$ cat config.mk
export PLATFORM = ihp-sg13g2
export DESIGN_NAME = alu_share_arbiter_flat
export DESIGN_NICKNAME = d
export VERILOG_FILES = /design/src/rtl/alu_share_arbiter_if.sv /design/src/rtl/alu_share_arbiter.sv /design/src/flat_wrapper.sv
export SDC_FILE = /design/constraint.sdc
export NUM_CORES = 1
export LEC_CHECK = 0
export BUFFER_PORTS_ARGS = -buffer_cell sg13g2_buf_2
export CAP_MARGIN = 20
export CORE_MARGIN = 25
export CORE_UTILIZATION = 41
export CTS_CLUSTER_SIZE = 6
export DETAILED_ROUTE_END_ITERATION = 8
export PLACE_DENSITY = 0.89
export RECOVER_POWER = 100
export SETUP_SLACK_MARGIN = 0.3
export SLEW_MARGIN = 20
export SYNTH_ARGS = -nofsm -noshare
export SYNTH_HDL_FRONTEND = slang
export SYNTH_SLANG_ARGS = --single-unit
export TNS_END_PERCENT = 5
$ cat constraint.sdc
create_clock -name clk_i -period 2.12 [get_ports clk_i]
set_input_delay 0.636 -clock clk_i [delete_from_list [all_inputs] [get_ports clk_i]]
set_output_delay 0.636 -clock clk_i [all_outputs]
set_load 0.01 [all_outputs]
$ cat src/rtl/alu_share_arbiter_if.sv
// alu_share_arbiter_if: request, ALU-drive and response signals of the shared-ALU arbiter.
// slave is the arbiter's view; master is the surrounding core (requesters, ALU, consumer).
interface alu_share_arbiter_if #(parameter int DWIDTH = 32);
    logic [1:0]        req_valid;
    logic [1:0]        req_ready;
    logic [DWIDTH-1:0] req0_a;
    logic [DWIDTH-1:0] req0_b;
    logic [3:0]        req0_op;
    logic [DWIDTH-1:0] req1_a;
    logic [DWIDTH-1:0] req1_b;
    logic [3:0]        req1_op;
    logic [DWIDTH-1:0] alu_in_a;
    logic [DWIDTH-1:0] alu_in_b;
    logic [3:0]        alu_op;
    logic [DWIDTH-1:0] alu_out;
    logic              alu_zero;
    logic              rsp_valid;
    logic              rsp_ready;
    logic              rsp_id;
    logic [DWIDTH-1:0] rsp_data;
    logic              rsp_zero;
    modport slave (
        input  req_valid, req0_a, req0_b, req0_op, req1_a, req1_b, req1_op,
        input  alu_out, alu_zero, rsp_ready,
        output req_ready, alu_in_a, alu_in_b, alu_op,
        output rsp_valid, rsp_id, rsp_data, rsp_zero
    );
    modport master (
        output req_valid, req0_a, req0_b, req0_op, req1_a, req1_b, req1_op,
        output alu_out, alu_zero, rsp_ready,
        input  req_ready, alu_in_a, alu_in_b, alu_op,
        input  rsp_valid, rsp_id, rsp_data, rsp_zero
    );
endinterface

$ cat src/rtl/alu_share_arbiter.sv
// alu_share_arbiter: round-robin sharing of one combinational ALU between two requesters.
// Define ALU_ARB_PERF_EN to add per-requester accept counters perf_cnt0_o/perf_cnt1_o.
module alu_share_arbiter #(parameter int DWIDTH = 32) (
    input  logic clk_i,
    input  logic rst_n_i,
`ifdef ALU_ARB_PERF_EN
    output logic [31:0] perf_cnt0_o,
    output logic [31:0] perf_cnt1_o,
`endif
    alu_share_arbiter_if.slave bus
);
    typedef enum logic {EMPTY, FULL} slot_e;
    slot_e             slot_q, slot_d;
    logic              last_q, last_d;
    logic              id_q, id_d;
    logic              zero_q, zero_d;
    logic [DWIDTH-1:0] data_q, data_d;
    logic              accept, g;
    // The held result leaves the slot in the same cycle a new one may enter it.
    always_comb begin
        g = (&bus.req_valid) ? ~last_q : bus.req_valid[1];
        accept = rst_n_i && (|bus.req_valid) && (slot_q == EMPTY || bus.rsp_ready);
        bus.req_ready = accept ? (g ? 2'b10 : 2'b01) : 2'b00;
        bus.alu_in_a = !accept ? '0 : g ? bus.req1_a : bus.req0_a;
        bus.alu_in_b = !accept ? '0 : g ? bus.req1_b : bus.req0_b;
        bus.alu_op = !accept ? 4'd0 : g ? bus.req1_op : bus.req0_op;
        slot_d = accept ? FULL : bus.rsp_ready ? EMPTY : slot_q;
        last_d = accept ? g : last_q;
        id_d = accept ? g : id_q;
        data_d = accept ? bus.alu_out : data_q;
        zero_d = accept ? bus.alu_zero : zero_q;
    end
    always_ff @(posedge clk_i or negedge rst_n_i) begin
        if (!rst_n_i) begin
            slot_q <= EMPTY;
            last_q <= 1'b1;
            id_q   <= 1'b0;
            data_q <= '0;
            zero_q <= 1'b0;
        end else begin
            slot_q <= slot_d;
            last_q <= last_d;
            id_q   <= id_d;
            data_q <= data_d;
            zero_q <= zero_d;
        end
    end
    assign bus.rsp_valid = slot_q == FULL;
    assign bus.rsp_id    = id_q;
    assign bus.rsp_data  = data_q;
    assign bus.rsp_zero  = zero_q;
`ifdef ALU_ARB_PERF_EN
    logic [31:0] perf0_q, perf1_q;
    always_ff @(posedge clk_i or negedge rst_n_i) begin
        if (!rst_n_i) begin
            perf0_q <= '0;
            perf1_q <= '0;
        end else begin
            perf0_q <= perf0_q + {31'b0, accept & ~g};
            perf1_q <= perf1_q + {31'b0, accept & g};
        end
    end
    assign perf_cnt0_o = perf0_q;
    assign perf_cnt1_o = perf1_q;
`endif
endmodule

$ cat src/flat_wrapper.sv
// flat-port wrapper written by rule: the top's interface ports become plain ports
module alu_share_arbiter_flat 
#(parameter int DWIDTH = 32)
  (clk_i, rst_n_i, bus_req_valid, bus_req0_a, bus_req0_b, bus_req0_op, bus_req1_a, bus_req1_b, bus_req1_op, bus_alu_out, bus_alu_zero, bus_rsp_ready, bus_req_ready, bus_alu_in_a, bus_alu_in_b, bus_alu_op, bus_rsp_valid, bus_rsp_id, bus_rsp_data, bus_rsp_zero);
  alu_share_arbiter_if #(.DWIDTH(DWIDTH)) bus_i ();
  input  logic clk_i;
  input  logic rst_n_i;
  input wire logic [$bits(bus_i.req_valid)-1:0] bus_req_valid;
  input wire logic [$bits(bus_i.req0_a)-1:0] bus_req0_a;
  input wire logic [$bits(bus_i.req0_b)-1:0] bus_req0_b;
  input wire logic [$bits(bus_i.req0_op)-1:0] bus_req0_op;
  input wire logic [$bits(bus_i.req1_a)-1:0] bus_req1_a;
  input wire logic [$bits(bus_i.req1_b)-1:0] bus_req1_b;
  input wire logic [$bits(bus_i.req1_op)-1:0] bus_req1_op;
  input wire logic [$bits(bus_i.alu_out)-1:0] bus_alu_out;
  input wire logic [$bits(bus_i.alu_zero)-1:0] bus_alu_zero;
  input wire logic [$bits(bus_i.rsp_ready)-1:0] bus_rsp_ready;
  output wire logic [$bits(bus_i.req_ready)-1:0] bus_req_ready;
  output wire logic [$bits(bus_i.alu_in_a)-1:0] bus_alu_in_a;
  output wire logic [$bits(bus_i.alu_in_b)-1:0] bus_alu_in_b;
  output wire logic [$bits(bus_i.alu_op)-1:0] bus_alu_op;
  output wire logic [$bits(bus_i.rsp_valid)-1:0] bus_rsp_valid;
  output wire logic [$bits(bus_i.rsp_id)-1:0] bus_rsp_id;
  output wire logic [$bits(bus_i.rsp_data)-1:0] bus_rsp_data;
  output wire logic [$bits(bus_i.rsp_zero)-1:0] bus_rsp_zero;
  assign bus_i.req_valid = bus_req_valid;
  assign bus_i.req0_a = bus_req0_a;
  assign bus_i.req0_b = bus_req0_b;
  assign bus_i.req0_op = bus_req0_op;
  assign bus_i.req1_a = bus_req1_a;
  assign bus_i.req1_b = bus_req1_b;
  assign bus_i.req1_op = bus_req1_op;
  assign bus_i.alu_out = bus_alu_out;
  assign bus_i.alu_zero = bus_alu_zero;
  assign bus_i.rsp_ready = bus_rsp_ready;
  assign bus_req_ready = bus_i.req_ready;
  assign bus_alu_in_a = bus_i.alu_in_a;
  assign bus_alu_in_b = bus_i.alu_in_b;
  assign bus_alu_op = bus_i.alu_op;
  assign bus_rsp_valid = bus_i.rsp_valid;
  assign bus_rsp_id = bus_i.rsp_id;
  assign bus_rsp_data = bus_i.rsp_data;
  assign bus_rsp_zero = bus_i.rsp_zero;
  alu_share_arbiter #(.DWIDTH(DWIDTH)) u_core (.clk_i(clk_i), .rst_n_i(rst_n_i), .bus(bus_i));
endmodule
==> flow_summary.ini, run 1 <==
[global_route]
grt_start_max_net_pins = 9
global_route.usage.total = 0.108
grt_pass1_vias = 3066
grt_antenna_before_repair = 0
global_route_wire_length_before_repair_mm = 26.6
grt-ovfl-total = 0

[pwr]
p_comb_frac = 0.297
internal-power_mw = 1.54
power.share.sequential = 0.546
switching_power_total_uw = 474
vdd.ir_drop.worst_mv = 3.71
power.density_nw_per_um2 = 273
p_sw_frac = 0.236
p_leak_nw = 233
power.share.clock = 0.157

[setup_path]
critical_path.reg2reg.endpoint = u_core.bus.rsp_data[8]
timing.reg2reg.setup_slack_ps = 780
number_of_cells_traversed_by_the_worst_register_to_register_path = 8
setup.worst_path.class = primary input to primary output
timing.critical_path.from_type = primary input
crit_path_max_fanout = 8
worstPathRequired_ps = 1480
critical_path.reg2reg.startpoint = u_core.bus.rsp_valid
worstSetupEndpointType = primary output
worst_ep_arrival_time_ps = 1460

[layout]
post_route_cells_drive_above_1_share = 0.477
finish.net_count = 795
stdcell_count = 623
count_of_inserted_antenna_diode_cells = 0
area_growth_pct = 70.0
fillers = 485
layout.cell_area.non_filler_sq_um = 7360

[sta]
period_share = 0.987
skew_ps = 5.45
setup-violations-final = 0
fin_tns_setup_ps = 0
hold_viol_final = 0
slew_violations = 0
maxSlewHeadroom = 0.894
grt_setup_unrepaired = yes
worst_slew_pin_slew_ps = 267
min_period_ps = 2090
max_freq_mhz = 478
fanout_violations = 0

[floorplanning]
initial_core_util = 0.431
coreArea_sq_um = 10000
floorplan.die_area_sq_um = 23300
die_w_microns = 153
die_y_microns = 153
rows = 26
tapCellCount = 0
ports_placed_on_the_boundary = 279

[detailed_routing]
drt_pass_1_iters = 4
vias_per_cell = 5.20
drt-wirelength-per-cell_microns = 32.6
drt-total-wl_mm = 20.3
wl_metal2_mm = 12.1
route.vias.total = 3241
drc = 0
antenna_left = 0
detail_route_metal3_wl_mm = 7.37
initial_drc_count = 246
metal4_wirelength_microns = 886

[logic_synthesis]
mappedNetlistArea_sq_um = 4330
postSynthNetCount = 478
ys.warnings.count = 1
yosysUniqueCellTypes = 15
yosys_register_bits = 36
synthDominantCellAreaShare = 0.407
synthesis.instances = 304
ys.flop_type = sg13g2_dfrbpq_1
yosysSeqAreaShare = 0.407
synth_most_common_cell = sg13g2_nand2_1
syn-mean-instance-area_sq_um = 14.2
synth_largest_area_cell = sg13g2_dfrbpq_1
yosys-top-cells-area = sg13g2_dfrbpq_1 (41%), sg13g2_o21ai_1 (14%), sg13g2_mux2_1 (14%)
synth_top_cells_by_count = sg13g2_nand2_1 (70), sg13g2_inv_1 (69), sg13g2_o21ai_1 (68)

[flow_run]
cap_violations = 0

[min_path]
hold_path_depth = 1
hold_path_end = u_core.bus.rsp_data[25]
hp-class = flop to flop
hp-start = u_core.bus.rsp_data[25]

[clocking]
postCtsHoldBufs = 0
numClockSinks = 36
cts_max_level = 3
worstSkewPairLatency_ps = 220
cts_tree = built
cts_buffers = 9
clkTransAtPathRegs_ps = 40
clk_root_buffer_cell = sg13g2_buf_4
cts_max_path_buffers = 2

[placement]
port_buffers = 278
dp.final_hpwl_mm = 18.0
postPlaceCellArea_sq_um = 6800
place.detailed.instances = 600
place.gp.congestion = 0.636

[status]
run_status = completed
==> per-stage QoR <==
stage                      util  hold slack, ps  power [mW]  worst slack [ps]
after floorplan               -             299        1.35               285
after global placement    0.677             304        1.65             -18.8
after detailed placement  0.677             310        1.67             -44.7
after CTS                 0.703             322        2.01              30.7
after global routing      0.733             329        2.10             -21.2
final                     0.733             319        2.01              27.7
==> final cells by class <==
class                           count  area [sq um]  area share
Clock buffer                        9           131      0.0177
Clock inverter                      4          21.8     0.00296
Inverter                           69           377      0.0512
Multi-Input combinational cell    179          1870       0.254
Sequential cell                    36          1760       0.239
Timing Repair Buffer              326          3200       0.434
==> sequential cells by signal, indices dropped and copies added, names as in the netlist <==
signal,flops
u_core.last_q,1
u_core.bus.rsp_valid,1
u_core.bus.rsp_id,1
u_core.bus.rsp_data,32
u_core.bus.rsp_zero,1
==> cell families after synthesis <==
family / after synthesis / share of synthesized area
AO/OA/AOI/OAI: 70 / 0.148
buffers and inverters: 89 / 0.173
flip-flops: 36 / 0.407
multiplexers: 33 / 0.138
AND/OR/NAND/NOR: 76 / 0.133
==> cells in the final DEF (no fill, tap or decap) <==
cell type,n
sg13g2_buf_2,248
sg13g2_or2_1,1
sg13g2_nand2b_1,1
sg13g2_o21ai_1,68
sg13g2_nand2_1,55
sg13g2_nand4_1,1
sg13g2_buf_1,56
sg13g2_inv_1,72
sg13g2_and4_2,1
sg13g2_a21o_1,2
sg13g2_buf_4,16
sg13g2_buf_8,11
sg13g2_buf_16,4
sg13g2_inv_2,1
sg13g2_nand2_2,15
sg13g2_nand2b_2,1
sg13g2_dfrbpq_1,36
sg13g2_nand3_1,1
sg13g2_mux2_1,33
==> repair_timing <==
item / CTS / global route
resized for setup: 23 / 40
endpoints found under the setup margin: 70 / 70
setup buffers: 1 / 9
pin swaps: 3 / 23
==> worst max-delay path by stage <==
| stage | from | to |
|---|---|---|
| final | bus_rsp_ready | bus_alu_in_b[1] |
| after global routing | bus_rsp_ready | bus_alu_in_b[1] |
| after CTS | bus_rsp_ready | bus_alu_in_b[1] |
| after detailed placement | bus_rsp_ready | bus_alu_in_a[20] |
| after global placement | bus_rsp_ready | bus_alu_in_b[29] |
| after floorplan | bus_rsp_ready | bus_alu_in_a[21] |
==> power groups by stage <==
stage	Sequential, mW	Clock (mW)	Combinational, mW
after floorplan	1.12	0	0.228
after global placement	1.10	0	0.548
after detailed placement	1.11	0	0.566
after CTS	1.10	0.323	0.582
after global routing	1.11	0.353	0.641
final	1.10	0.315	0.597
==> metal layers <==
layer,global-route usage,vias to the layer above,part of all wire
Metal5,0,-,0
Metal2,0.304,1505,0.59
Metal1,-,1611,-
Metal3,0.144,125,0.36
Metal4,0.00520,0,0.044
==> critical path, stage by stage <==
cell,delay (ps)
sg13g2_buf_8,50
sg13g2_nand2b_2,80
sg13g2_buf_2,80
sg13g2_nand4_1,120
sg13g2_buf_4,140
sg13g2_buf_8,90
sg13g2_o21ai_1,130
sg13g2_buf_2,130
Note: power is estimated with default switching activity, not from simulation.
==> run 2, diff against run 1 <==
Settings changed: CORE_ASPECT_RATIO set to 1.25, MAX_ROUTING_LAYER set to Metal4.
==> run 2 against run 1 <==
Net effect:
- via count fell by 4.0%
- register-to-register slack improved by 40 ps
- the run now ends with setup timing unresolved
- die area rose by 0.27%
- highest routed layer unchanged
- critical path depth rose by 1
- largest power group unchanged
- first-iteration DRC count fell by 22%
- flip-flop and latch count did not move
- clock skew fell by 2.0 ps
- critical endpoint is now bus_alu_in_a[11]
- worst hold slack got worse by 2.4 ps
==> flow_summary.ini, run 2 (synthesized netlist as in run 1, its figures left out) <==
[status]
failed_checks = setup timing
run_status = finished with violations

[sta]
max_freq_mhz = 472
setup_ws_ps = -0.175
period_share = 1.00
min_period_ps = 2120
fanout_violations = 0
setup-violations-final = 1
grt_setup_unrepaired = yes
hold_viol_final = 0
slew_violations = 0
worst_slew_pin_slew_ps = 325
skew_ps = 3.42
maxSlewHeadroom = 0.870

[clocking]
cts_max_level = 3
numClockSinks = 36
worstSkewPairLatency_ps = 220
postCtsHoldBufs = 0
clkTransAtPathRegs_ps = 40
cts_max_path_buffers = 2
cts_buffers = 9
clk_root_buffer_cell = sg13g2_buf_4
cts_tree = built

[setup_path]
worstPathRequired_ps = 1480
setup.worst_path.class = primary input to primary output
timing.reg2reg.setup_slack_ps = 820
critical_path.reg2reg.startpoint = u_core.bus.rsp_valid
worstSetupEndpointType = primary output
worst_ep_arrival_time_ps = 1480
timing.critical_path.from_type = primary input
critical_path.reg2reg.endpoint = u_core.bus.rsp_data[31]
crit_path_max_fanout = 8
number_of_cells_traversed_by_the_worst_register_to_register_path = 7

[detailed_routing]
initial_drc_count = 193
wl_metal2_mm = 10.9
vias_per_cell = 4.98
drt-total-wl_mm = 18.9
antenna_left = 0
drt-wirelength-per-cell_microns = 30.3
metal4_wirelength_microns = 515
drt_pass_1_iters = 4
route.vias.total = 3112
detail_route_metal3_wl_mm = 7.57
drc = 0

[floorplanning]
initial_core_util = 0.419
die_y_microns = 165
floorplan.die_area_sq_um = 23400
coreArea_sq_um = 10300
tapCellCount = 0
rows = 30
ports_placed_on_the_boundary = 279
die_w_microns = 142

[placement]
place.gp.congestion = 0.823
dp.final_hpwl_mm = 16.9
port_buffers = 278
post-place-ws_ps = -37.5

[layout]
fillers = 500
layout.cells.most_common = sg13g2_buf_2
finish.net_count = 797
largest_register_ff_count = 32
layout.cells.most_common_list = sg13g2_buf_2 (248), sg13g2_inv_1 (73), sg13g2_nand2_1 (68), sg13g2_o21ai_1 (68), sg13g2_buf_1 (58)
area_growth_pct = 71.2
post_route_cells_drive_above_1_share = 0.453
count_of_inserted_antenna_diode_cells = 0

[flow_run]
cap_violations = 0

[pwr]
totalPowerFinal_mw = 2.01
p_leak_nw = 250
vdd.ir_drop.worst_mv = 3.08
power.density_nw_per_um2 = 271

[min_path]
hold_path_end = u_core.bus.rsp_id
hp-start = u_core.bus.rsp_id
hp-class = flop to flop
hold_path_depth = 1

[global_route]
global_route.usage.total = 0.144
grt_start_max_net_pins = 9
grt_pass1_vias = 3141
global_route_wire_length_before_repair_mm = 25.2
grt_antenna_before_repair = 0
grt-ovfl-total = 0
-- run 2: changes by cell type in the layout (fill, tap and decap cells not counted), sizes merged --
cell / before / now
buf: 335 / 337
-- run 2: final cells by class --
| class | instances | area [sq um] | area share |
|---|---|---|---|
| Clock inverter | 4 | 21.8 | 0.00294 |
| Clock buffer | 9 | 131 | 0.0176 |
| Inverter | 69 | 376 | 0.0506 |
| Sequential cell | 36 | 1760 | 0.238 |
| Timing Repair Buffer | 328 | 3300 | 0.445 |
| Multi-Input combinational cell | 179 | 1830 | 0.246 |
-- run 2: where the power goes --
group | switching [mW] | internal (mW) | total, mW
logic | 0.269 | 0.329 | 0.599
registers | 0.0397 | 1.06 | 1.10
clock network | 0.157 | 0.161 | 0.318
-- run 2: worst max-delay path by stage --
| stage | start | to | cells past startpoint |
|---|---|---|---|
| detailed placement | bus_rsp_ready | bus_alu_in_b[27] | 8 |
| floorplan | bus_rsp_ready | bus_alu_in_a[21] | 6 |
| global route | bus_rsp_ready | bus_alu_in_b[27] | 9 |
| CTS | bus_rsp_ready | bus_alu_in_a[11] | 9 |
| finish | bus_rsp_ready | bus_alu_in_a[11] | 9 |
| global placement | bus_rsp_ready | bus_alu_in_a[7] | 9 |
-- run 2: repair_timing --
action / in CTS / in global routing
pin swaps: 7 / 20
setup buffers: 3 / 2
endpoints found under the setup margin: 70 / 70
gates resized for setup: 20 / 19
-- run 2: routing by layer --
layer   track usage  share of wire  vias to the layer above
Metal1            -              -                     1611
Metal2        0.278           0.57                     1404
Metal3        0.149           0.40                       97
Metal4      0.00263          0.027                        0
Metal5            -              0                        -
-- run 2: critical path: stages --
cell,delay (ps)
sg13g2_buf_16,50
sg13g2_nand2b_2,80
sg13g2_buf_2,80
sg13g2_nand4_1,130
sg13g2_buf_8,130
sg13g2_buf_16,80
sg13g2_buf_16,70
sg13g2_o21ai_1,110
sg13g2_buf_2,120
-- run 2: metrics by stage --
| step | instance area (sq um) | utilization | cells | hold slack, ps | setup TNS [ps] |
|---|---|---|---|---|---|
| finish | 7420 | 0.717 | 625 | 317 | -0.175 |
| global route | 7420 | 0.717 | 625 | 332 | -291 |
| CTS | 7310 | 0.706 | 623 | 322 | 0 |
| detailed placement | 6910 | 0.668 | 607 | 310 | -529 |
| global placement | 6910 | 0.668 | 607 | 299 | 0 |
| floorplan | 4350 | - | 304 | 299 | 0 |
==> run 3, diff against run 2 <==
--- a/constraint.sdc
+++ b/constraint.sdc
@@ -3,2 +3,2 @@
 set_output_delay 0.636 -clock clk_i [all_outputs]
-set_load 0.01 [all_outputs]
+set_load 0.005 [all_outputs]
==> run 3 against run 2 <==
Net effect:
- the flow now finishes without violations
- critical path depth unchanged
- clock power decreased by 2%
- non-clock buffer count decreased by 2
- utilization is 1.9 points lower
- clock skew about the same
- combinational power down 11%
- maximum frequency increased by 1.2%
- sequential power hardly changed
- setup slack gained 26 ps
==> flow_summary.ini, run 3 (synthesized netlist as in run 1, its figures left out) <==
[setup_path]
cell_chain_critical_path = buf_8 > nand2b_2 > and4_2 > buf_8 > buf_16 > buf_2 > nand2_1 > o21ai_1 > buf_2
number_of_cells_traversed_by_the_worst_register_to_register_path = 6
slowest_delay_ps = 210
critical_path.reg2reg.endpoint = u_core.bus.rsp_data[24]
start_point_of_the_critical_path = bus_rsp_ready
worstPathRequired_ps = 1480
worst_path_max_delay_cell = sg13g2_and4_2
worst_setup_path_endpoint = bus_alu_in_a[18]
worstSetupEndpointType = primary output
setup.worst_path.class = primary input to primary output
timing.critical_path.from_type = primary input
worst_ep_arrival_time_ps = 1460
crit_path_max_fanout = 8
critical_path.reg2reg.startpoint = u_core.bus.rsp_valid
timing.reg2reg.setup_slack_ps = 860

[sta]
min_period_ps = 2090
setup-violations-final = 0
period_share = 0.988
fin_tns_setup_ps = 0
max_freq_mhz = 478
slew_violations = 0
fanout_violations = 0
hold_viol_final = 0
grt_setup_unrepaired = yes
skew_ps = 3.53
maxSlewHeadroom = 0.909
worst_slew_pin_slew_ps = 229

[pwr]
totalPowerFinal_mw = 1.94
vdd.ir_drop.worst_mv = 3.56
power.density_nw_per_um2 = 269
p_leak_nw = 248

[placement]
port_buffers = 278
place.detailed.instances = 605
place.gp.congestion = 0.840
dp.final_hpwl_mm = 17.2

[detailed_routing]
initial_drc_count = 244
vias_per_cell = 5.14
route.vias.total = 3201
drt-total-wl_mm = 19.3
drt_pass_1_iters = 4
drt-wirelength-per-cell_microns = 31.0
drc = 0
antenna_left = 0

[floorplanning]
tapCellCount = 0
ports_placed_on_the_boundary = 279
die_w_microns = 142
floorplan.die_area_sq_um = 23400
die_y_microns = 165
rows = 30
initial_core_util = 0.419
coreArea_sq_um = 10300

[layout]
fillers = 557
layout.cells.most_common_list = sg13g2_buf_2 (206), sg13g2_buf_1 (100), sg13g2_inv_1 (73)
finish.net_count = 795
largest_register_ff_count = 32
area_used_by_sequential_logic_in_the_layout_sq_um = 1760
layout.cells.most_common = sg13g2_buf_2
count_of_inserted_antenna_diode_cells = 0
multi_input_comb_area_sq_um = 1860
stdcell_count = 623
post_route_cells_drive_above_1_share = 0.400
area_growth_pct = 66.7

[clocking]
cts_buffers = 9
clkTransAtPathRegs_ps = 40
cts_max_path_buffers = 2
cts_max_level = 3
worstSkewPairLatency_ps = 220
clk_root_buffer_cell = sg13g2_buf_4
cts_tree = built
numClockSinks = 36

[flow_run]
cap_violations = 0

[global_route]
grt_pass1_vias = 3078
grt_start_max_net_pins = 9
global_route.usage.total = 0.145
grt_antenna_before_repair = 0
grt-ovfl-total = 0
global_route_wire_length_before_repair_mm = 25.3

[min_path]
hp-class = flop to flop

[status]
run_status = completed
-- run 3: repair_timing --
action	in CTS	in global routing
hold buffers	0	0
gates cloned	0	0
setup buffers	3	2
pin swaps	4	8
resized for setup	27	21
endpoints found under the setup margin	70	70
-- run 3: routing by layer --
| metal | GRT usage | vias up | routed length (microns) |
|---|---|---|---|
| Metal5 | - | - | 0 |
| Metal4 | 0.00324 | 0 | 627 |
| Metal3 | 0.147 | 104 | 7850 |
| Metal2 | 0.284 | 1485 | 10800 |
| Metal1 | - | 1612 | - |
-- run 3: stage by stage --
stage | setup slack (ps) | utilization | instance area (sq um) | hold WS (ps)
after floorplan | 304 | - | 4330 | 289
after global placement | 4.45 | 0.670 | 6930 | 299
after detailed placement | -39.0 | 0.670 | 6930 | 303
after CTS | 46.6 | 0.702 | 7260 | 315
after global routing | -19.6 | 0.698 | 7220 | 327
final | 25.9 | 0.698 | 7220 | 315
-- run 3: critical path, delay by kind of cell --
family | cells | cell delay, ps
compound gates | 1 | 50
simple gates | 3 | 360
buf+inv | 5 | 410
-- run 3: area by class of cell --
type                            count  area share
Sequential cell                    36       0.244
Clock inverter                      4     0.00302
Inverter                           69      0.0520
Timing Repair Buffer              326       0.425
Clock buffer                        9      0.0181
Multi-Input combinational cell    179       0.258
-- run 3: report_power, final --
| group | total, mW | switching (mW) | internal [mW] |
|---|---|---|---|
| combinational | 0.532 | 0.231 | 0.300 |
| clock | 0.311 | 0.150 | 0.161 |
| sequential | 1.10 | 0.0406 | 1.06 |
| total | 1.94 | 0.422 | 1.52 |
-- run 3: worst min-delay path by stage --
stage,cells past startpoint,from,to
2_1_floorplan,2,u_core.bus.rsp_valid,u_core.bus.rsp_valid
3_3_place_gp,2,u_core.bus.rsp_valid,u_core.bus.rsp_valid
3_5_place_dp,1,u_core.bus.rsp_id,u_core.bus.rsp_id
4_1_cts,1,u_core.bus.rsp_id,u_core.bus.rsp_id
5_1_grt,1,u_core.bus.rsp_id,u_core.bus.rsp_id
6_report,1,u_core.bus.rsp_id,u_core.bus.rsp_id
